This design was run with modified .lib files in place of the original ASAP7 PDK's. Gate delays, capacitances and power were changed (see the excerpt below), so these are not the results of the original ASAP7. The PDK's .lef, .gds and wire RC files are unchanged.

[src/rtl/gc_sched.sv]
// gc_sched: fork/join loop-index scheduler handing out strided indices to N_CORE cores
module gc_sched #(
    parameter int N_CORE   = 4,
    parameter int GC_WIDTH = 32,
    parameter int GD_WIDTH = 32
) (
    input  logic                       i_clk,
    input  logic                       i_rst_n,
    input  logic                       i_fork_valid,
    output logic                       o_fork_ready,
    input  logic [GC_WIDTH-1:0]        i_fork_gc,
    input  logic [GD_WIDTH-1:0]        i_fork_gd,
    input  logic [GC_WIDTH-1:0]        i_fork_limit,
    input  logic [N_CORE-1:0]          i_req_valid,
    output logic [N_CORE-1:0]          o_req_ready,
    output logic [N_CORE*GC_WIDTH-1:0] o_req_idx,
    output logic [N_CORE-1:0]          o_req_exhausted,
    input  logic [N_CORE-1:0]          i_core_idle,
    output logic                       o_join_valid,
    output logic                       o_busy,
    output logic [GC_WIDTH-1:0]        o_issued_count
);
    localparam int KW = $clog2(N_CORE + 1);
    localparam int EW = GC_WIDTH + KW + 1;
    typedef enum logic [1:0] {IDLE, RUN, DRAIN, JOIN} state_t;
    state_t                     r_state, w_state_nx;
    logic signed [GC_WIDTH-1:0] r_gc, r_limit;
    logic signed [GD_WIDTH-1:0] r_gd;
    logic [GC_WIDTH-1:0]        r_issued;
    logic signed [EW-1:0]       w_gc_x, w_gd_x, w_lim_x;
    logic signed [EW-1:0]       w_cand [N_CORE+1];
    logic [N_CORE:0]            w_inr;
    logic [KW-1:0]              w_k, w_n;
    logic                       w_gd_pos, w_gd_neg;
    assign w_gc_x         = EW'(r_gc);
    assign w_gd_x         = EW'(r_gd);
    assign w_lim_x        = EW'(r_limit);
    assign w_gd_neg       = r_gd[GD_WIDTH-1];
    assign w_gd_pos       = !w_gd_neg && (r_gd != '0);
    assign o_fork_ready   = (r_state == IDLE);
    assign o_busy         = (r_state != IDLE);
    assign o_join_valid   = (r_state == JOIN);
    assign o_issued_count = r_issued;
    // candidate k is the index the k-th valid requester would receive; wide enough never to wrap
    for (genvar k = 0; k <= N_CORE; k++) begin : g_cand
        assign w_cand[k] = w_gc_x + w_gd_x * EW'(k);
        assign w_inr[k]  = w_gd_pos ? (w_cand[k] < w_lim_x) : (w_gd_neg && (w_cand[k] > w_lim_x));
    end
    // per-core grants in priority order plus next-state selection
    always_comb begin
        w_state_nx      = r_state;
        o_req_ready     = '0;
        o_req_exhausted = '0;
        o_req_idx       = '0;
        w_k             = '0;
        w_n             = '0;
        for (int i = 0; i < N_CORE; i++) begin
            if (i_req_valid[i] && (r_state == RUN)) begin
                o_req_ready[i]                    = 1'b1;
                o_req_idx[i*GC_WIDTH +: GC_WIDTH] = w_cand[w_k][GC_WIDTH-1:0];
                o_req_exhausted[i]                = !w_inr[w_k];
                w_n                               = w_n + KW'(w_inr[w_k]);
                w_k                               = w_k + KW'(1);
            end else if (i_req_valid[i] && (r_state == DRAIN)) begin
                o_req_ready[i]     = 1'b1;
                o_req_exhausted[i] = 1'b1;
            end
        end
        case (r_state)
            IDLE:    w_state_nx = i_fork_valid ? RUN : IDLE;
            RUN:     w_state_nx = ((|o_req_exhausted) || !w_inr[w_n]) ? DRAIN : RUN;
            DRAIN:   w_state_nx = ((&i_core_idle) && !(|i_req_valid)) ? JOIN : DRAIN;
            default: w_state_nx = IDLE;
        endcase
    end
    // state, loop registers and issue counter; fork accepted only in IDLE
    always_ff @(posedge i_clk) begin
        if (!i_rst_n) begin
            r_state  <= IDLE;
            r_gc     <= '0;
            r_gd     <= '0;
            r_limit  <= '0;
            r_issued <= '0;
        end else begin
            r_state <= w_state_nx;
            if ((r_state == IDLE) && i_fork_valid) begin
                r_gc     <= i_fork_gc;
                r_gd     <= i_fork_gd;
                r_limit  <= i_fork_limit;
                r_issued <= '0;
            end else if (r_state == RUN) begin
                r_gc     <= w_cand[w_n][GC_WIDTH-1:0];
                r_issued <= r_issued + GC_WIDTH'(w_n);
            end
        end
    end
endmodule

[config.mk]
export PLATFORM = asap7
export DESIGN_NAME = gc_sched
export DESIGN_NICKNAME = d
export VERILOG_FILES = /design/src/rtl/gc_sched.sv
export SDC_FILE = /design/constraint.sdc
export NUM_CORES = 1
export LEC_CHECK = 0
export BUFFER_PORTS_ARGS = -buffer_cell BUFx2_ASAP7_75t_R
export CORE_ASPECT_RATIO = 2
export CORE_MARGIN = 3
export CORE_UTILIZATION = 55
export CORNER = TC
export DETAILED_ROUTE_END_ITERATION = 8
export MAX_ROUTING_LAYER = M5
export PLACE_DENSITY = 0.76
export RECOVER_POWER = 100
export SLEW_MARGIN = 25
export SYNTH_ARGS = -nofsm -noshare
export SYNTH_HDL_FRONTEND = slang
export SYNTH_SLANG_ARGS = --single-unit
export TC_NLDM_LIB_FILES = /design/modified/asap7sc7p5t_AO_RVT_TT_nldm_211120.lib /design/modified/asap7sc7p5t_INVBUF_RVT_TT_nldm_220122.lib /design/modified/asap7sc7p5t_OA_RVT_TT_nldm_211120.lib /design/modified/asap7sc7p5t_SIMPLE_RVT_TT_nldm_211120.lib /design/modified/asap7sc7p5t_SEQ_RVT_TT_nldm_220123.lib
[constraint.sdc]
# times in ps, capacitances in fF
create_clock -name i_clk -period 2040 [get_ports i_clk]
set_input_delay 204 -clock i_clk [delete_from_list [all_inputs] [get_ports i_clk]]
set_output_delay 204 -clock i_clk [all_outputs]
set_load 5 [all_outputs]
[asap7_excerpts/config.mk]
# Some lines of asap7/config.mk
# The design's config.mk overrides what is set with ?=.
export DONT_USE_CELLS          = *x1p*_ASAP7* *xp*_ASAP7*
export DONT_USE_CELLS          += SDF* ICG*
export IO_PLACER_H             ?= M4
export IO_PLACER_V             ?= M5
export PLACE_DENSITY ?= 0.60
export MIN_ROUTING_LAYER       ?= M2
export MIN_CLK_ROUTING_LAYER   ?= M4
export MAX_ROUTING_LAYER       ?= M7
[asap7_excerpts/tech.lef]
# Some lines of asap7/lef/asap7_tech_1x_201209.lef
LAYER M1
  TYPE ROUTING ;
  DIRECTION VERTICAL ;
  PITCH 0.036 ;
  WIDTH 0.018 ;
END M1
LAYER M2
  TYPE ROUTING ;
  DIRECTION HORIZONTAL ;
  WIDTH 0.018 ;
  PITCH 0.045 0.036 ;
END M2
LAYER M3
  TYPE ROUTING ;
  DIRECTION VERTICAL ;
  PITCH 0.036 ;
  WIDTH 0.018 ;
END M3
LAYER M4
  TYPE ROUTING ;
  DIRECTION HORIZONTAL ;
  PITCH 0.048 ;
  WIDTH 0.024 ;
END M4
LAYER M5
  TYPE ROUTING ;
  DIRECTION VERTICAL ;
  PITCH 0.048 ;
  WIDTH 0.024 ;
END M5
LAYER M6
  TYPE ROUTING ;
  DIRECTION HORIZONTAL ;
  PITCH 0.064 ;
  WIDTH 0.032 ;
END M6
LAYER M7
  TYPE ROUTING ;
  DIRECTION VERTICAL ;
  PITCH 0.064 ;
  WIDTH 0.032 ;
  TYPE ROUTING ;
  DIRECTION VERTICAL ;
END M7
# Some lines of asap7/lef/asap7sc7p5t_28_R_1x_220121a.lef
SITE asap7sc7p5t
  CLASS CORE ;
  SIZE 0.054 BY 0.270 ;
END asap7sc7p5t
[asap7_excerpts/setRC.tcl]
# Some lines of asap7/setRC.tcl
# kohm/um and fF/um, for estimates until the routed wires are extracted.
set_layer_rc -layer M2 -resistance 4.62311E-02 -capacitance 1.84542E-01
set_layer_rc -layer M3 -resistance 3.63251E-02 -capacitance 1.53955E-01
set_layer_rc -layer M4 -resistance 2.03083E-02 -capacitance 1.89434E-01
set_layer_rc -layer M5 -resistance 1.93005E-02 -capacitance 1.71593E-01
set_layer_rc -layer M6 -resistance 1.18619E-02 -capacitance 1.76146E-01
set_layer_rc -layer M7 -resistance 1.25311E-02 -capacitance 1.47030E-01
set_wire_rc -signal -resistance 3.23151E-02 -capacitance 1.73323E-01
set_wire_rc -clock -resistance 5.13971E-02 -capacitance 1.44549E-01
[asap7_excerpts/modified/cells.lib]
/* modified .lib (not the original values) */
/* Excerpt of the modified library that the flow read. It holds, for a selection of cell families,
   the type with the most instances after synthesis of run 1. Some cells of the worst setup path
   after synthesis of run 1 are included. Some of that path's arcs have their delay table, with only
   the index points near the path's slews and loads. Where several tables fit an arc's edges, the
   slowest sets its delay; tables that set no delay on this path are left out. Further tables are
   examples, with their first few index points only. Units and nominal conditions, the same in each
   file, are given once. Other cells, attributes and tables are omitted. */
/* /design/modified/asap7sc7p5t_AO_RVT_TT_nldm_211120.lib (modified) */
library (asap7sc7p5t_AO_RVT_TT_nldm_211120) {
  delay_model : table_lookup;
  capacitive_load_unit (1,ff);
  leakage_power_unit : "1pW";
  time_unit : "1ps";
  voltage_unit : "1V";
  nom_voltage : 0.7;
  lu_table_template (delay_template_7x7_x1) {
    variable_1 : input_net_transition;
    variable_2 : total_output_net_capacitance;
  }
  cell (AO21x1_ASAP7_75t_R) {
    area : 0.08748;
    leakage_power () {
      value : 211.119;
    }
    pin (Y) {
      direction : output;
      function : "(A1 * A2) + (B)";
      max_capacitance : 46.08;
    }
    pin (A1) {
      direction : input;
      capacitance : 0.461501;
    }
    pin (A2) {
      direction : input;
      capacitance : 0.473117;
    }
    pin (B) {
      direction : input;
      capacitance : 0.473712;
    }
  }
  cell (AOI22x1_ASAP7_75t_R) {
    area : 0.1458;
    pin (Y) {
      direction : output;
      function : "(!A1 * !B1) + (!A1 * !B2) + (!A2 * !B1) + (!A2 * !B2)";
      max_capacitance : 46.08;
      timing () {
        related_pin : "B1";
        timing_sense : negative_unate;
        timing_type : combinational;
        when : "(!A1 * A2 * B2)";
        cell_rise (delay_template_7x7_x1) {
          index_1 ("5, 10");
          index_2 ("0.72, 1.44");
          values ( \
            "7.89825, 9.68121", \
            "8.79814, 10.5884" \
          );
        }
      }
    }
    pin (A1) {
      direction : input;
      capacitance : 0.889138;
    }
    pin (A2) {
      direction : input;
      capacitance : 1.00054;
    }
    pin (B1) {
      direction : input;
      capacitance : 0.811288;
    }
    pin (B2) {
      direction : input;
      capacitance : 0.930721;
    }
  }
}
/* /design/modified/asap7sc7p5t_INVBUF_RVT_TT_nldm_220122.lib (modified) */
library (asap7sc7p5t_INVBUF_RVT_TT_nldm_211120) {
  lu_table_template (delay_template_7x7_x1) {
    variable_1 : input_net_transition;
    variable_2 : total_output_net_capacitance;
  }
  cell (BUFx2_ASAP7_75t_R) {
    area : 0.0729;
    leakage_power () {
      value : 196.453;
    }
    pin (Y) {
      direction : output;
      function : "A";
      max_capacitance : 92.16;
    }
    pin (A) {
      direction : input;
      capacitance : 0.470166;
    }
  }
  cell (BUFx3_ASAP7_75t_R) {
    area : 0.08748;
    pin (Y) {
      direction : output;
      function : "A";
      max_capacitance : 92.16;
      timing () {
        related_pin : "A";
        timing_sense : positive_unate;
        timing_type : combinational;
        cell_rise (delay_template_7x7_x1) {
          index_1 ("5, 10, 20");
          index_2 ("2.88, 5.76");
          values ( \
            "13.1298, 16.2536", \
            "14.4323, 17.5541", \
            "16.8502, 19.9511" \
          );
        }
      }
    }
    pin (A) {
      direction : input;
      capacitance : 0.554039;
    }
  }
  cell (INVx1_ASAP7_75t_R) {
    area : 0.04374;
    leakage_power () {
      value : 86.4584;
    }
    pin (Y) {
      direction : output;
      function : "!A";
      max_capacitance : 46.08;
      timing () {
        related_pin : "A";
        timing_sense : negative_unate;
        timing_type : combinational;
        cell_rise (delay_template_7x7_x1) {
          index_1 ("5, 10, 20, 40, 80, 160");
          index_2 ("0.72, 1.44, 2.88, 5.76, 11.52");
          values ( \
            "6.42365, 9.15236, 14.4852, 25.0873, 46.2127", \
            "8.0904, 10.8028, 16.101, 26.7263, 47.8406", \
            "10.7817, 14.1998, 19.6831, 30.1855, 51.1889", \
            "14.5916, 19.2497, 26.2596, 37.1646, 58.1371", \
            "19.6079, 26.1547, 36.0289, 50.5172, 72.4965", \
            "26.5656, 35.6234, 49.3467, 69.5368, 98.673" \
          );
        }
      }
    }
    pin (A) {
      direction : input;
      capacitance : 0.644725;
    }
  }
}
/* /design/modified/asap7sc7p5t_OA_RVT_TT_nldm_211120.lib (modified) */
library (asap7sc7p5t_OA_RVT_TT_nldm_211120) {
  lu_table_template (delay_template_7x7_x1) {
    variable_1 : input_net_transition;
    variable_2 : total_output_net_capacitance;
  }
  power_lut_template (power_template_7x7_x1) {
    variable_1 : input_transition_time;
    variable_2 : total_output_net_capacitance;
  }
  cell (OA211x2_ASAP7_75t_R) {
    area : 0.11664;
    leakage_power () {
      value : 308.97;
    }
    pin (Y) {
      direction : output;
      function : "(A1 * B * C) + (A2 * B * C)";
      max_capacitance : 92.16;
      internal_power () {
        related_pin : "C";
        when : "(!A1 * A2 * B)";
        rise_power (power_template_7x7_x1) {
          index_1 ("5, 10");
          index_2 ("1.44, 2.88");
          values ( \
            "0.1861, 0.192213", \
            "0.184151, 0.190401" \
          );
        }
      }
    }
    pin (A1) {
      direction : input;
      capacitance : 0.53202;
    }
    pin (A2) {
      direction : input;
      capacitance : 0.56343;
    }
    pin (B) {
      direction : input;
      capacitance : 0.429255;
    }
    pin (C) {
      direction : input;
      capacitance : 0.440855;
    }
  }
  cell (OA21x2_ASAP7_75t_R) {
    area : 0.10206;
    pin (Y) {
      direction : output;
      function : "(A1 * B) + (A2 * B)";
      max_capacitance : 92.16;
      timing () {
        related_pin : "A2";
        timing_sense : positive_unate;
        timing_type : combinational;
        cell_rise (delay_template_7x7_x1) {
          index_1 ("5, 10");
          index_2 ("1.44, 2.88, 5.76");
          values ( \
            "11.0639, 13.0471, 16.4831", \
            "11.8578, 13.8417, 17.2761" \
          );
        }
      }
    }
    pin (A1) {
      direction : input;
      capacitance : 0.604606;
    }
    pin (A2) {
      direction : input;
      capacitance : 0.637531;
    }
    pin (B) {
      direction : input;
      capacitance : 0.624193;
    }
  }
}
/* /design/modified/asap7sc7p5t_SIMPLE_RVT_TT_nldm_211120.lib (modified) */
library (asap7sc7p5t_SIMPLE_RVT_TT_nldm_211120) {
  lu_table_template (delay_template_7x7_x1) {
    variable_1 : input_net_transition;
    variable_2 : total_output_net_capacitance;
  }
  power_lut_template (power_template_7x7_x1) {
    variable_1 : input_transition_time;
    variable_2 : total_output_net_capacitance;
  }
  cell (AND2x2_ASAP7_75t_R) {
    area : 0.08748;
    leakage_power () {
      value : 170.756;
    }
    pin (Y) {
      direction : output;
      function : "(A * B)";
      max_capacitance : 92.16;
    }
    pin (A) {
      direction : input;
      capacitance : 0.536492;
    }
    pin (B) {
      direction : input;
      capacitance : 0.584217;
    }
  }
  cell (AND4x1_ASAP7_75t_R) {
    area : 0.10206;
    pin (Y) {
      direction : output;
      function : "(A * B * C * D)";
      max_capacitance : 46.08;
      timing () {
        related_pin : "B";
        timing_sense : positive_unate;
        timing_type : combinational;
        cell_rise (delay_template_7x7_x1) {
          index_1 ("10, 20, 40");
          index_2 ("0.72, 1.44, 2.88");
          values ( \
            "14.5322, 16.6097, 20.1006", \
            "15.6229, 17.6955, 21.1813", \
            "17.8177, 19.9146, 23.3436" \
          );
        }
      }
    }
    pin (A) {
      direction : input;
      capacitance : 0.660028;
    }
    pin (B) {
      direction : input;
      capacitance : 0.613298;
    }
    pin (C) {
      direction : input;
      capacitance : 0.609727;
    }
    pin (D) {
      direction : input;
      capacitance : 0.630235;
    }
  }
  cell (MAJx2_ASAP7_75t_R) {
    area : 0.13122;
    leakage_power () {
      value : 243.835;
    }
    pin (Y) {
      direction : output;
      function : "(A * B) + (A * C) + (B * C)";
      max_capacitance : 92.16;
      timing () {
        related_pin : "C";
        timing_sense : positive_unate;
        timing_type : combinational;
        when : "(!A * B)";
        cell_fall (delay_template_7x7_x1) {
          index_1 ("20, 40, 80");
          index_2 ("1.44, 2.88");
          values ( \
            "30.0258, 33.4046", \
            "34.9807, 38.3487", \
            "42.409, 45.9331" \
          );
        }
      }
    }
    pin (A) {
      direction : input;
      capacitance : 0.73507;
    }
    pin (B) {
      direction : input;
      capacitance : 1.38708;
    }
    pin (C) {
      direction : input;
      capacitance : 1.17958;
    }
  }
  cell (NAND2x1_ASAP7_75t_R) {
    area : 0.08748;
    leakage_power () {
      value : 111.307;
    }
    pin (Y) {
      direction : output;
      function : "(!A) + (!B)";
      max_capacitance : 46.08;
    }
    pin (A) {
      direction : input;
      capacitance : 1.17832;
    }
    pin (B) {
      direction : input;
      capacitance : 1.17849;
    }
  }
  cell (NAND2x2_ASAP7_75t_R) {
    area : 0.1458;
    pin (Y) {
      direction : output;
      function : "(!A) + (!B)";
      max_capacitance : 92.16;
      timing () {
        related_pin : "A";
        timing_sense : negative_unate;
        timing_type : combinational;
        cell_rise (delay_template_7x7_x1) {
          index_1 ("5, 10, 20");
          index_2 ("1.44, 2.88, 5.76");
          values ( \
            "9.68952, 12.5435, 17.9159", \
            "11.2814, 14.0964, 19.6366", \
            "14.7073, 17.5686, 23.0637" \
          );
        }
      }
    }
    pin (A) {
      direction : input;
      capacitance : 2.28724;
    }
    pin (B) {
      direction : input;
      capacitance : 2.42703;
    }
  }
  cell (NOR2x1_ASAP7_75t_R) {
    area : 0.08748;
    leakage_power () {
      value : 83.7041;
    }
    pin (Y) {
      direction : output;
      function : "(!A * !B)";
      max_capacitance : 46.08;
      timing () {
        related_pin : "A";
        timing_sense : negative_unate;
        timing_type : combinational;
        cell_rise (delay_template_7x7_x1) {
          index_1 ("5, 10, 20");
          index_2 ("0.72, 1.44");
          values ( \
            "9.02126, 11.7484", \
            "10.4828, 13.2314", \
            "12.8032, 15.8618" \
          );
        }
      }
    }
    pin (A) {
      direction : input;
      capacitance : 1.12152;
    }
    pin (B) {
      direction : input;
      capacitance : 1.13924;
    }
  }
  cell (OR2x2_ASAP7_75t_R) {
    area : 0.08748;
    leakage_power () {
      value : 238.796;
    }
    pin (Y) {
      direction : output;
      function : "(A) + (B)";
      max_capacitance : 92.16;
      timing () {
        related_pin : "B";
        timing_sense : positive_unate;
        timing_type : combinational;
        cell_fall (delay_template_7x7_x1) {
          index_1 ("20, 40");
          index_2 ("1.44, 2.88, 5.76");
          values ( \
            "15.8466, 17.8327, 21.1383", \
            "19.2943, 21.3103, 24.6327" \
          );
        }
      }
    }
    pin (A) {
      direction : input;
      capacitance : 0.461112;
    }
    pin (B) {
      direction : input;
      capacitance : 0.473895;
    }
  }
  cell (XNOR2x2_ASAP7_75t_R) {
    area : 0.16038;
    leakage_power () {
      value : 338.248;
    }
    pin (Y) {
      direction : output;
      function : "(A * B) + (!A * !B)";
      max_capacitance : 92.16;
      timing () {
        related_pin : "A";
        timing_sense : positive_unate;
        timing_type : combinational;
        when : "B";
        cell_rise (delay_template_7x7_x1) {
          index_1 ("5, 10, 20");
          index_2 ("1.44, 2.88");
          values ( \
            "16.5346, 19.3251", \
            "17.4064, 20.1965", \
            "19.1039, 21.8848" \
          );
        }
      }
      internal_power () {
        related_pin : "B";
        when : "!A";
        rise_power (power_template_7x7_x1) {
          index_1 ("5, 10, 20");
          index_2 ("1.44, 2.88, 5.76");
          values ( \
            "0.386856, 0.393048, 0.399132", \
            "0.383728, 0.389664, 0.395525", \
            "0.379123, 0.385058, 0.391253" \
          );
        }
      }
    }
    pin (A) {
      direction : input;
      capacitance : 1.06019;
    }
    pin (B) {
      direction : input;
      capacitance : 1.02498;
    }
  }
}
/* /design/modified/asap7sc7p5t_SEQ_RVT_TT_nldm_220123.lib (modified) */
library (asap7sc7p5t_SEQ_RVT_TT_nldm_220123) {
  lu_table_template (delay_template_7x7) {
    variable_1 : input_net_transition;
    variable_2 : total_output_net_capacitance;
  }
  power_lut_template (passive_power_template_7x1) {
    variable_1 : input_transition_time;
  }
  cell (DFFHQNx1_ASAP7_75t_R) {
    area : 0.2916;
    leakage_power () {
      value : 434.203;
    }
    pin (QN) {
      direction : output;
      function : "IQN";
      max_capacitance : 46.08;
      timing () {
        related_pin : "CLK";
        timing_sense : non_unate;
        timing_type : rising_edge;
        cell_fall (delay_template_7x7) {
          index_1 ("5, 10");
          index_2 ("1.44, 2.88, 5.76, 11.52");
          values ( \
            "25.3146, 29.4724, 35.6856, 46.0014", \
            "26.1833, 30.3416, 36.5549, 46.8681" \
          );
        }
      }
    }
    pin (CLK) {
      direction : input;
      capacitance : 0.398778;
      internal_power () {
        when : "(!D * !QN)";
        fall_power (passive_power_template_7x1) {
          index_1 ("5, 10");
          values ( \
            "0.372994, 0.370763" \
          );
        }
      }
    }
    pin (D) {
      direction : input;
      capacitance : 0.46941;
    }
    ff (IQN,IQNN) {
      clocked_on : "CLK";
      next_state : "!D";
    }
  }
}
(results with the modified .lib)
After elaboration in Yosys (flattened, before gate mapping)
Cells that the tools add are included.
W data, S select, Z words.
{ "word_totals": {"reg_bits": 130, "inputBits": 107, "out_inout_bits": 171, "wordCells": 128} }
{ "op_classes": {"addsub": 10, "n_mul": 1, "order_cmp": 18, "eq_ne": 3, "muxes": 54, "bitwise_logic": 5, "reduce_logical": 32} }
{ "ops": {"columns": ["op", "n"], "rows": [
  ["$mux W32", 14],
  ["$bmux W36 S3", 4],
  ["$add A32 B35 Y36", 1],
  ["$gt A36 B32 Y1", 1],
  ["$lt A36 B32 Y1", 1],
  ["$add A32 B34 Y35", 1],
  ["$gt A35 B32 Y1", 1],
  ["$lt A35 B32 Y1", 1],
  ["$mul A32 B3 Y35 const B", 1],
  ["$add A32 B33 Y34", 1],
  ["$gt A34 B32 Y1", 1],
  ["$lt A34 B32 Y1", 1],
  ["$add A32 B32 Y33", 1],
  ["$gt A33 B32 Y1", 1],
  ["$lt A33 B32 Y1", 1],
  ["$add A32 B3 Y32", 1],
  ["$gt A32 B32 Y1", 1],
  ["$lt A32 B32 Y1", 1],
  ["$reduce_bool A32 Y1", 1],
  ["$mux W1", 25],
  ["$ge A4 B4 Y1 const B", 4],
  ["$logic_and A1 B1 Y1", 16],
  ["$lt A3 B4 Y1 const B", 4],
  ["$not A3 Y4", 4],
  ["16 further kinds", 35]
]} }

Depth between registers and ports, before layout
Gate-level depths: netlist of run 1.
{ "depth": {"word_depth": 19, "ltp_mapped": 40, "ltp_nobuf": 37} }

Worst setup path after synthesis of run 1
OpenSTA, ideal clock, no wires.
{ "synth_timing": {"path_kind": "reg-to-reg", "start": "register r_gd[1]", "end": "register r_issued[26], in the netlist o_issued_count[26]", "setup_ps": 5.1, "arrival_time_ps": 857.8, "required_ps": 2034.9, "path_slack_ps": 1177.0, "stages_incl_launch_ff": 41, "n_path_buf": 4, "synth_period_minus_slack_ps": 863.0, "path_cell_list": "DFFHQNx1 -> BUFx3 -> INVx1 -> FAx1 -> INVx1 -> FAx1 -> MAJx2 -> AO211x2 -> AOI22x1 -> AO21x1 -> NAND3x1 -> AO21x1 -> AND2x2 -> MAJx2 -> MAJx2 -> INVx1 -> FAx1 -> INVx1 -> (+5 left out) -> OA21x2 -> NAND2x1 -> AO21x1 -> AO21x1 -> FAx1 -> BUFx2 -> AND2x2 -> NAND2x2 -> INVx3 -> FAx1 -> OR2x2 -> INVx1 -> OA31x2 -> OA211x2 -> BUFx3 -> BUFx2 -> AND4x1 -> OA21x2"} }
{ "synth_via": {"elab_chain_cells": 14, "elab_cells_between_ends": 38, "cone_classes": "add/sub (8); mul (1); order compare (8); mux (15); reduce/logical (6)"} }
{ "synth_lines": {"columns": ["item", "line_no", "source"], "rows": [
  ["start, declared", "28", "logic signed [GD_WIDTH-1:0] r_gd;"],
  ["start signal, assigned", "88", "r_gd <= i_fork_gd;"],
  ["$mul A32 B3 Y35", "46", "assign w_cand[k] = w_gc_x + w_gd_x * EW'(k);"],
  ["$add A32 B35 Y36", "46", null],
  ["$gt A36 B32 Y1", "47", "assign w_inr[k] = w_gd_pos ? (w_cand[k] < w_lim_x) : (w_gd_neg && (w_cand[k] > w_lim_x));"],
  ["$logic_and A1 B1 Y1", "47", null],
  ["$mux W1", "47", null],
  ["$bmux W1 S3", "62", "w_n = w_n + KW'(w_inr[w_k]);"],
  ["$mux W1 (not written as such)", "62", null],
  ["$add A3 B1 Y3", "62", null],
  ["$mux W3", "58", "if (i_req_valid[i] && (r_state == RUN)) begin"],
  ["$add A3 B1 Y3", "62", null],
  ["$mux W3", "58", null],
  ["$add A3 B1 Y3", "62", null],
  ["$mux W3 (*)", "58", null],
  ["$add A32 B3 Y32 (*)", "93", "r_issued <= r_issued + GC_WIDTH'(w_n);"],
  ["end signal, assigned", "93", null],
  ["end, declared", "29", "logic [GC_WIDTH-1:0] r_issued;"]
]} }
Mark *: on every way between the ends. The rest lies on a longest branch, timed or not. The select of a mux whose other input is x is not followed.
A chain may end at the register's enable or synchronous reset.

Worst setup path after layout of run 1
{ "layout_timing": {"start": "register r_gd[12]", "end": "register r_issued[2], in the netlist o_issued_count[2]"} }
Same word-level chain as after synthesis.

The excerpt's cells in the synthesized netlist of run 1
{ "synth_cells_by_type": {"columns": ["cell", "n", "area_um2"], "rows": [
  ["OA211x2", 292, 34.059],
  ["AND2x2", 267, 23.357],
  ["BUFx2", 264, 19.246],
  ["OR2x2", 256, 22.395],
  ["XNOR2x2", 250, 40.095],
  ["AO21x1", 240, 20.995],
  ["NAND2x1", 227, 19.858],
  ["OA21x2", 189, 19.289],
  ["INVx1", 187, 8.179],
  ["MAJx2", 140, 18.371],
  ["DFFHQNx1", 130, 37.908],
  ["AND4x1", 91, 9.287],
  ["NOR2x1", 68, 5.949],
  ["BUFx3", 51, 4.461],
  ["AOI22x1", 29, 4.228],
  ["NAND2x2", 1, 0.146],
  ["types not in the excerpt (31)", 1028, 138.670],
  ["all cells", 3710, 426.494]
]} }

Cell delays on the worst setup path before layout of run 1
OpenSTA, ideal clock, no wires.
{ "synth_launch": {"path_kind": "reg-to-reg", "launch_clock_arrival_ps": 0.0} }
{ "synth_path_arcs": {"columns": ["cell", "pins", "edges", "in_slew_ps", "fanout", "load_cap_fF", "arc_delay_ps", "t_out_ps"], "rows": [
  ["DFFHQNx1", "CLK -> QN", "rise -> fall", 0.0, 2, 3.01, 28.9, 28.9],
  ["BUFx3", "A -> Y", "fall -> fall", 17.9, 9, 6.18, 20.5, 49.4],
  ["INVx1", "A -> Y", "fall -> rise", 13.7, 6, 6.95, 32.3, 81.7],
  ["FAx1", "B -> CON", "rise -> fall", 58.5, 2, 1.82, 36.2, 117.9],
  ["INVx1", "A -> Y", "fall -> rise", 42.1, 1, 1.84, 21.6, 139.5],
  ["FAx1", "CI -> CON", "rise -> fall", 25.0, 2, 2.24, 28.0, 167.5],
  ["MAJx2", "C -> Y", "fall -> fall", 43.1, 2, 1.90, 36.6, 204.1],
  ["AO211x2", "A2 -> Y", "fall -> fall", 13.2, 3, 1.59, 16.6, 220.7],
  ["AOI22x1", "B1 -> Y", "fall -> rise", 7.1, 1, 0.46, 7.6, 228.3],
  ["AO21x1", "A1 -> Y", "rise -> rise", 9.4, 5, 4.10, 20.1, 248.5],
  ["NAND3x1", "B -> Y", "rise -> fall", 24.9, 4, 2.49, 17.1, 265.5],
  ["AO21x1", "A2 -> Y", "fall -> fall", 21.1, 1, 0.58, 14.5, 280.1],
  ["(+20 left out)", null, null, null, null, null, null, null],
  ["NAND2x2", "A -> Y", "fall -> rise", 10.6, 3, 2.88, 14.3, 684.1],
  ["INVx3", "A -> Y", "rise -> fall", 18.5, 3, 3.87, 11.1, 695.1],
  ["FAx1", "B -> CON", "fall -> rise", 12.2, 2, 1.38, 26.7, 721.8],
  ["FAx1", "CON -> SN", "rise -> fall", 55.8, 1, 0.47, 17.6, 739.4],
  ["OR2x2", "B -> Y", "fall -> fall", 35.7, 2, 1.40, 18.5, 757.9],
  ["INVx1", "A -> Y", "fall -> rise", 6.8, 1, 0.55, 6.4, 764.3],
  ["OA31x2", "B1 -> Y", "rise -> rise", 7.1, 2, 1.20, 15.1, 779.4],
  ["OA211x2", "A2 -> Y", "rise -> rise", 6.8, 1, 0.55, 12.7, 792.1],
  ["BUFx3", "A -> Y", "rise -> rise", 6.0, 9, 4.98, 15.7, 807.7],
  ["BUFx2", "A -> Y", "rise -> rise", 13.9, 10, 7.19, 24.0, 831.8],
  ["AND4x1", "B -> Y", "rise -> rise", 26.0, 1, 0.64, 16.0, 847.8],
  ["OA21x2", "A2 -> Y", "rise -> rise", 7.0, 1, 0.47, 10.1, 857.8]
]} }
{ "synth_capture": {"arrival_time_ps": 857.8, "required_ps": 2034.9, "path_slack_ps": 1177.0} }

(results with the modified .lib)
==> flow_metrics.tcl, run 1 <==
set metrics [dict create \
    drt_first_iter_violations 1062 \
    numCtsBuffers 17 \
    worst-path-max-fanout 33 \
    compound_gate_portion_of_the_synthesized_area_pct 35.6 \
    grt_max_degree 71 \
    initial_core_util_pct 55.8 \
    rrSetupSlack_ps 996 \
    synth_seq_cells 130 \
    timing.critical_path.to_type "register" \
    tritoncts_clock_tree "built" \
    final_util_pct 57.4 \
    clock_tree_sinks 130 \
    synth_unique_cells 47 \
    grt_pass1_vias 33100 \
    drt-m2-wl_mm 4.25 \
    maxCapViolations 1 \
    syn-mean-instance-area_sq_um 0.115 \
    status "finished, violations left" \
    fp.coreArea_sq_um 764 \
    worst_pin_slew_ps 307 \
    grt_setup_unrepaired "no" \
    worst-setup-path-type "reg2reg" \
    synthSimpleGateAreaFrac_pct 29.0 \
    mappedNetlistArea_sq_um 426 \
    drv_slew 0 \
    final.period_utilization_pct 51.2 \
    synth.yosys.seq_area_share_pct 8.89 \
    postLayoutCellArea_sq_um 439 \
    totalWireLength_mm 16.0 \
    ff2ff_path_depth 34 \
    wire_length_on_m4_mm 2.03 \
    synth_comb_area_leader "compound AO/OA/AOI/OAI gates" \
    syn-num-nets 3830 \
    gr-usage-m3_pct 35.0 \
    post-synth-top-area-cell "XNOR2x2" \
    finalWorstSetupSlack_ps 996 \
    postSynthCellCount 3710 \
    htreeDepth 4 \
    synth_top_cells_by_count "OA211x2 (292), AND2x2 (267), BUFx2 (264)" \
    route.m3.wl_mm 8.29 \
    placement.cell_area_sq_um 432 \
    postSynth.topFlopCell "DFFHQNx1" \
    grt.m2_usage_pct 26.7 \
    final_hold_vio_count 0 \
    dp_worst_setup_slack_ps 1034 \
    antenna_cells_inserted 0 \
    min_path_type "reg2reg" \
    ios 278 \
    clock_edge_transition_at_the_registers_on_the_reported_setup_and_hold_paths_ps 10 \
    place.port_buffers 277 \
    grt_use_total_pct 20.1 \
    critical_path.reg2reg.startpoint "r_gd[12]" \
    post_synth_xor_area_fraction_pct 13.7 \
    worstPathRequired_ps 2094 \
    timing.rr.end "o_issued_count[2]" \
    cts_repair_resize_count 0 \
    finalSetupTns_ps 0 \
    clock_tree.root_cell "BUFx8" \
    layout-area-overhead-vs-synth_pct 2.93 \
    postCtsHoldBufs 0 \
    placementRows 144 \
    setup_viol 0 \
    crit_start_category "register" \
    timing.hold.worst.start "o_issued_count[16]" \
    clock-skew-final_ps 10.0 \
    use_m4_pct 4.63 \
    drive_gt1_share_pct 54.9 \
    routedWlPerCell_um 3.99 \
    slowest_stage "FAx1" \
    layout.nets 3817 \
    total_power_mw 1.84 \
    gp_routability_congestion 0.798 \
    clk_latency_ps 64 \
    asyncSetResetFlopFracSynth_pct 0 \
    static-leakage-power_nw 635 \
    remaining_drc_errors 0 \
    fmax_mhz 958 \
    timing.slew.headroom_pct 4.18 \
    arrival_ps 1098 \
    synthDominantCellAreaShare_pct 9.40 \
    grt_first_pass_wirelength_mm 21.9 \
    hold_end "o_issued_count[16]" \
    worst_hold_path.num_cells 1 \
    post_drt_via_cell_ratio 9.77 \
    most_common_cell_in_the_synthesized_netlist "OA211x2" \
    fin_crit_ps 1044 \
    filler_cells_inserted 4344 \
    chipWidth_um 25.7 \
    firstDrtPassIters 5 \
    fp.dieH_um 45.4 \
    grt-ovfl-total 0 \
    power.ir.vdd_worst_uv 1850 \
    routed-via-count 39100 \
    cp_slowest_stage_delay_ps 142 \
    global_route.peak_usage_layer "M3" \
    cts_post_setup_buffers_inserted 0 \
    clk_path_buf_depth 2 \
    dieArea_sq_um 1170 \
    synthAdderAreaFrac_pct 4.93 \
    drt.antenna.violating_nets 0 \
    synth-warning-count 1 \
    failed_checks "capacitance limit" \
    synth_top_cells_by_area "XNOR2x2 (9.4%), DFFHQNx1 (8.9%), OA211x2 (8.0%), AND2x2 (5.5%), OR2x2 (5.3%)" \
    power-per-cell-area_nw_per_um2 4180 \
    dp.final_hpwl_mm 12.6 \
]
-- cell type report --
| cell class | instances | area (sq um) | area share, % |
|---|---|---|---|
| Multi-Input combinational cell | 3052 | 355 | 80.8 |
| Timing Repair Buffer | 290 | 21.4 | 4.87 |
| Tap cell | 288 | 8.40 | 1.91 |
| Sequential cell | 130 | 37.9 | 8.64 |
| Inverter | 206 | 9.29 | 2.12 |
| Clock inverter | 15 | 2.11 | 0.482 |
| Clock buffer | 17 | 5.31 | 1.21 |
-- metal layers --
metal  part of all wire [%]  up-vias
M1                        -    13500
M2                       27    21200
M3                       52     3693
M4                       13      749
M5                      8.8        0
M6                        0        0
M7                        0        -
-- critical path, delay by kind of cell, from the launching register on --
kind            cells  cell delay [ps]
fa+ha+maj           5              334
simple gates       12              182
buf+inv             5              180
compound gates     10              174
xor+xnor            2               73
flops               1               73
-- worst max-delay path by stage --
stage	from	to	slack [ps]	cells after the start
3_5_place_dp	r_gd[12]	r_gc[12]	1034	29
6_report	r_gd[12]	o_issued_count[2]	996	34
5_1_grt	r_gd[12]	o_issued_count[2]	974	34
4_1_cts	r_gd[12]	r_gc[19]	1024	29
2_1_floorplan	r_gd[1]	o_issued_count[26]	1177	40
3_3_place_gp	r_gd[12]	r_gc[11]	1048	29
-- report_power, final --
group	leakage [nW]	switching, mW	internal, mW
registers	55.1	0.123	0.0729
clock network	15.2	0.0446	0.0440
logic	565	0.846	0.705
-- sequential cells by signal (all words and copies together) (netlist names) --
register	cells
r_gc	32
r_gd	32
r_limit	32
o_issued_count	32
r_state	2
-- metrics by stage --
step / hold slack (ps) / instances
floorplan: 28.2 / 3710
global placement: 29.4 / 3960
detailed placement: 30.1 / 3966
CTS: 30.1 / 3998
global route: 32.0 / 3998
finish: 30.3 / 3998
-- cells in the final DEF, fill, tap and decap left out, types with 38 or more instances in the layout --
cell type / synthesis / final
OA31x2: 62 / 62
BUFx2: 264 / 285
OA21x2: 189 / 189
DFFHQNx1: 130 / 130
AND2x2: 267 / 267
INVx1: 187 / 189
OAI21x1: 60 / 60
AO221x1: 51 / 51
OR2x2: 256 / 256
NOR2x1: 68 / 68
AND3x1: 142 / 142
NAND2x1: 227 / 228
XOR2x2: 111 / 111
OR4x1: 59 / 59
OR3x1: 146 / 146
AOI21x1: 41 / 41
MAJx2: 140 / 140
OA211x2: 292 / 292
AO22x1: 38 / 38
XNOR2x2: 250 / 250
AO21x1: 240 / 240
AO31x2: 40 / 40
AND4x1: 91 / 91
-- kinds of logic (layout without fill, tap and decap cells) --
kind of cell	count (synthesis)	in the layout
XOR/XNOR	363	363
buffers and inverters	528	528
flip-flops	130	130
adder cells (fa/ha/maj)	153	153
AO/OA/AOI/OAI	1197	1197
AND/OR/NAND/NOR	1339	1339
No activity file was read; power rests on OpenSTA's default activity.
==> run 2, diff against run 1 <==
==> constraint.sdc (replaced) <==
# times in ps, capacitances in fF
create_clock -name i_clk -period 990 [get_ports i_clk]
set_input_delay 99 -clock i_clk [delete_from_list [all_inputs] [get_ports i_clk]]
set_output_delay 99 -clock i_clk [all_outputs]
set_load 5 [all_outputs]
(results with the modified .lib)
==> run 2 against run 1 <==
The run now ends clean. First-iteration DRC count decreased by 0.66%. Design area grew 0.57%. Non-clock buffer count rose by 31. Setup slack got worse by 960 ps. Clock skew is 7.9 ps higher. Sequential cell count is the same. Critical path depth up 3. Sequential power increased by 74%. Die area did not move. Clock power rose by 110%. Via count grew 0.84%. Wire length grew 1.4%.
==> flow_metrics.tcl, run 2 (synthesis gave the netlist of run 1 again) <==
set metrics [dict create \
    status "complete, no violations" \
    clock-skew-final_ps 17.9 \
    timing.critical_path.buf_inv 7 \
    slowest_stage "FAx1" \
    clock_edge_transition_at_the_registers_on_the_reported_setup_and_hold_paths_ps 10 \
    drt.antenna.violating_nets 0 \
    final.period_utilization_pct 96.2 \
    arrival_ps 1008 \
    grt_max_degree 71 \
    routedWlPerCell_um 4.02 \
    grt-ovfl-total 0 \
    total_power_mw 3.81 \
    antenna_cells_inserted 0 \
    post_drt_via_cell_ratio 9.78 \
    fmax_mhz 1050 \
    layout-area-overhead-vs-synth_pct 3.52 \
    firstDrtPassIters 5 \
    dieArea_sq_um 1170 \
    drive_gt1_share_pct 55.2 \
    clock_tree_sinks 130 \
    drt_first_iter_violations 1055 \
    initial_core_util_pct 55.8 \
    gp_routability_congestion 0.791 \
    dp_cells 3997 \
    grt_first_pass_wirelength_mm 22.2 \
    cts_repair_resize_count 0 \
    drv_slew 0 \
    static-leakage-power_nw 642 \
    numCtsBuffers 17 \
    postCtsHoldBufs 0 \
    setup_viol 0 \
    fin_crit_ps 952 \
    mostFrequentLayoutCells "OA211x2 (292), BUFx2 (286), AND2x2 (267)" \
    timing.critical_path.to_type "register" \
    min_path_type "reg2reg" \
    final_util_pct 57.8 \
    finalSetupTns_ps 0 \
    fp.coreArea_sq_um 764 \
    crit_start_category "register" \
    clk_latency_ps 70 \
    fp.dieH_um 45.4 \
    cp_slowest_stage_delay_ps 87 \
    clock_tree.root_cell "BUFx8" \
    ios 278 \
    grt_setup_unrepaired "no" \
    grt_pass1_vias 33800 \
    worstPathRequired_ps 1046 \
    cts_post_setup_buffers_inserted 0 \
    hold-worst-slack_ps 30.7 \
    non_filler_instance_count_after_layout 4029 \
    power.ir.vdd_worst_uv 4130 \
    layout.nets 3848 \
    cpLargestDelayFamily "adder cells" \
    worst_pin_slew_ps 275 \
    most_common_cell_after_layout_fill_and_taps_aside "OA211x2" \
    placementRows 144 \
    htreeDepth 4 \
    clk_path_buf_depth 2 \
    worst-path-max-fanout 27 \
    maxCapViolations 0 \
    grt_use_total_pct 20.4 \
    dp.final_hpwl_mm 12.8 \
    place.port_buffers 277 \
    remaining_drc_errors 0 \
    chipWidth_um 25.7 \
    totalWireLength_mm 16.2 \
    routed-via-count 39400 \
    worst-setup-path-type "reg2reg" \
    final_hold_vio_count 0 \
    tritoncts_clock_tree "built" \
    power-per-cell-area_nw_per_um2 8620 \
    timing.slew.headroom_pct 14.0 \
]
-- run 2: cell types whose count changed in the layout (fill, tap and decap cells not counted), sizes merged --
| cell | previous run | this run |
|---|---|---|
| CKINVDC | 3 | 1 |
| BUF | 307 | 340 |
-- run 2: worst paths after layout --
kind	startpoint	to	slack [ps]	cells after the start
min reg2reg	o_issued_count[16]	o_issued_count[16]	31	1
max	r_gd[1]	o_issued_count[21]	38	37
min	o_issued_count[16]	o_issued_count[16]	31	1
max reg2reg	r_gd[1]	o_issued_count[21]	38	37
-- run 2: stage by stage --
stage          setup slack, ps  area [sq um]
6_report                  37.7           442
5_1_grt                   16.1           442
4_1_cts                   68.8           442
3_5_place_dp              76.1           435
3_3_place_gp              86.0           434
2_1_floorplan              127           426
-- run 2: worst reg2reg max path, delay by kind of cell (launching register included) --
kind | cells | stage delay, ps
DFF | 1 | 43
and+or+nand+nor | 10 | 191
adders and majority gates | 8 | 349
AOI/OAI and AO/OA | 12 | 203
buffers and inverters | 7 | 153
-- run 2: where the power goes --
part	total, mW	internal [mW]	switching, mW
Sequential	0.342	0.150	0.192
Combinational	3.28	1.46	1.82
Clock	0.184	0.0952	0.0887
Total	3.81	1.71	2.10
-- run 2: area by class of cell --
type                            count  area [sq um]
Tap cell                          288          8.40
Inverter                          206          9.33
Clock buffer                       19          5.70
Multi-Input combinational cell   3052           355
Fill cell                        4366           323
Timing Repair Buffer              321          24.2
Sequential cell                   130          37.9
Clock inverter                     13          1.43
-- run 2: layer usage --
metal	GRT usage (%)	wire [um]	part of all wire, %
M5	9.95	1680	10
M2	26.4	4240	26
M6	-	0	0
M7	-	0	0
M3	34.8	8220	51
M4	5.13	2060	13
==> run 3, diff against run 2 <==
==> constraint.sdc (replaced) <==
# times in ps, capacitances in fF
create_clock -name i_clk -period 940 [get_ports i_clk]
set_input_delay 94 -clock i_clk [delete_from_list [all_inputs] [get_ports i_clk]]
set_output_delay 94 -clock i_clk [all_outputs]
set_load 5 [all_outputs]
(results with the modified .lib)
==> run 3 against run 2 <==
The run now ends with capacitance limit unresolved. Final cell count up 0.92%. Count of clock-buffer cells in the layout up 2. Sequential share of layout area down 0.072 points. Design area up 0.84%. Via count up 0.26%. First-iteration DRC count up 21%. Sequential cell count unchanged. Combinational power up 8.2%. Wire length up 0.40%. Utilization up 0.49 points. Largest cell class unchanged. Largest power group unchanged. Highest routed layer unchanged.
==> flow_metrics.tcl, run 3 (synthesis gave the netlist of run 1 again) <==
set metrics [dict create \
    drive_gt1_share_pct 55.7 \
    wire_length_on_m4_mm 2.08 \
    power-per-cell-area_nw_per_um2 9080 \
    slowest_stage "FAx1" \
    static-leakage-power_nw 650 \
    placementRows 144 \
    fp.dieH_um 45.4 \
    gp_routability_congestion 0.831 \
    clock_tree.root_cell "BUFx8" \
    remaining_drc_errors 0 \
    failed_checks "capacitance limit" \
    crit_start_category "register" \
    post_drt_via_cell_ratio 9.72 \
    grt_setup_unrepaired "no" \
    final_hold_vio_count 0 \
    timing.critical_path.to_type "register" \
    drv_slew 0 \
    worst_pin_slew_ps 294 \
    dieArea_sq_um 1170 \
    place.port_buffers 277 \
    min_path_type "reg2reg" \
    non_filler_instance_count_after_layout 4066 \
    most_common_cell_after_layout_fill_and_taps_aside "BUFx2" \
    grt-ovfl-total 0 \
    total_power_mw 4.04 \
    status "finished, violations left" \
    layout-area-overhead-vs-synth_pct 4.39 \
    route.m3.wl_mm 8.38 \
    grt_use_total_pct 20.5 \
    hold-worst-slack_ps 30.1 \
    fin_crit_ps 922 \
    routedWlPerCell_um 4.00 \
    dp.final_hpwl_mm 13.0 \
    drt.antenna.violating_nets 0 \
    clock_edge_transition_at_the_registers_on_the_reported_setup_and_hold_paths_ps 10 \
    tritoncts_clock_tree "built" \
    setup_viol 0 \
    layout.nets 3885 \
    initial_core_util_pct 55.8 \
    worst-setup-path-type "reg2reg" \
    dp_cells 4031 \
    maxCapViolations 1 \
    mostFrequentLayoutCells "BUFx2 (293), OA211x2 (292), AND2x2 (267)" \
    postLayoutCellArea_sq_um 445 \
    area_occupied_by_multi_input_gates_sq_um 355 \
    grt_first_pass_wirelength_mm 22.4 \
    placement.cell_area_sq_um 438 \
    cp_slowest_stage_delay_ps 89 \
    filler_cells_inserted 4273 \
    grt_pass1_vias 33400 \
    firstDrtPassIters 6 \
    timing.slew.headroom_pct 8.05 \
    clk_latency_ps 67 \
    critical_path.most_common_cell "AO21x1" \
    routed-via-count 39500 \
    worstPathRequired_ps 990 \
    final.period_utilization_pct 98.1 \
    fp.coreArea_sq_um 764 \
    seqCellArea_sq_um 37.9 \
    chipWidth_um 25.7 \
    worst_hold_path.num_cells 1 \
    drt-m2-wl_mm 4.19 \
    clock_tree_sinks 130 \
    htreeDepth 4 \
    clock-skew-final_ps 11.9 \
    ff2ff_path_depth 34 \
    worst-path-max-fanout 40 \
    finalSetupTns_ps 0 \
    drt_first_iter_violations 1281 \
    antenna_cells_inserted 0 \
    ios 278 \
    cts_repair_resize_count 0 \
    totalWireLength_mm 16.3 \
    fmax_mhz 1080 \
    clk_path_buf_depth 2 \
    arrival_ps 973 \
    numCtsBuffers 17 \
    postCtsHoldBufs 0 \
    grt_max_degree 71 \
    power.ir.vdd_worst_uv 3230 \
]
run 3: critical path, delay by kind of cell (launching register included):
kind / cells / cell delay, ps
AOI/OAI and AO/OA: 13 / 230
adders and majority gates: 4 / 227
buffers and inverters: 5 / 165
DFF: 1 / 39
and+or+nand+nor: 12 / 193
run 3: layer usage:
| layer | track usage, % | up-vias | share of wire (%) |
|---|---|---|---|
| M1 | - | 13600 | - |
| M2 | 26.6 | 21400 | 26 |
| M3 | 35.4 | 3740 | 52 |
| M4 | 4.65 | 773 | 13 |
| M5 | 9.73 | 0 | 9.9 |
| M6 | - | 0 | 0 |
| M7 | - | - | 0 |
run 3: worst paths after layout:
path	from	to	slack [ps]
worst max register to register	r_gc[5]	r_gc[16]	18
worst min register to register	o_issued_count[16]	o_issued_count[16]	30
worst min-delay path	o_issued_count[16]	o_issued_count[16]	30
worst max-delay path	r_gc[5]	r_gc[16]	18
run 3: repair_timing:
action	CTS	global route
endpoints found under the setup margin	0	27
setup buffers	0	3
endpoints found under the hold margin	0	0
run 3: cell type report:
type	count	share of cell area (%)
flip-flops and latches	130	8.51
repair buffers	358	6.12
clock buffers	21	1.39
well taps	288	1.89
multi-input cells	3052	79.7
clock inverters	11	0.337
inverters	206	2.10
run 3: power by group:
group / total (mW) / leakage [nW] / internal, mW / switching (mW)
Sequential: 0.293 / 55.1 / 0.158 / 0.135
Clock: 0.199 / 16.3 / 0.108 / 0.0915
Combinational: 3.55 / 579 / 1.56 / 1.99
run 3: through the flow:
step	utilization, %	worst slack (ps)
after floorplan	-	77.0
after global placement	57.2	38.2
after detailed placement	57.3	25.1
after CTS	58.3	17.7
after global routing	58.3	18.0
final	58.3	17.6
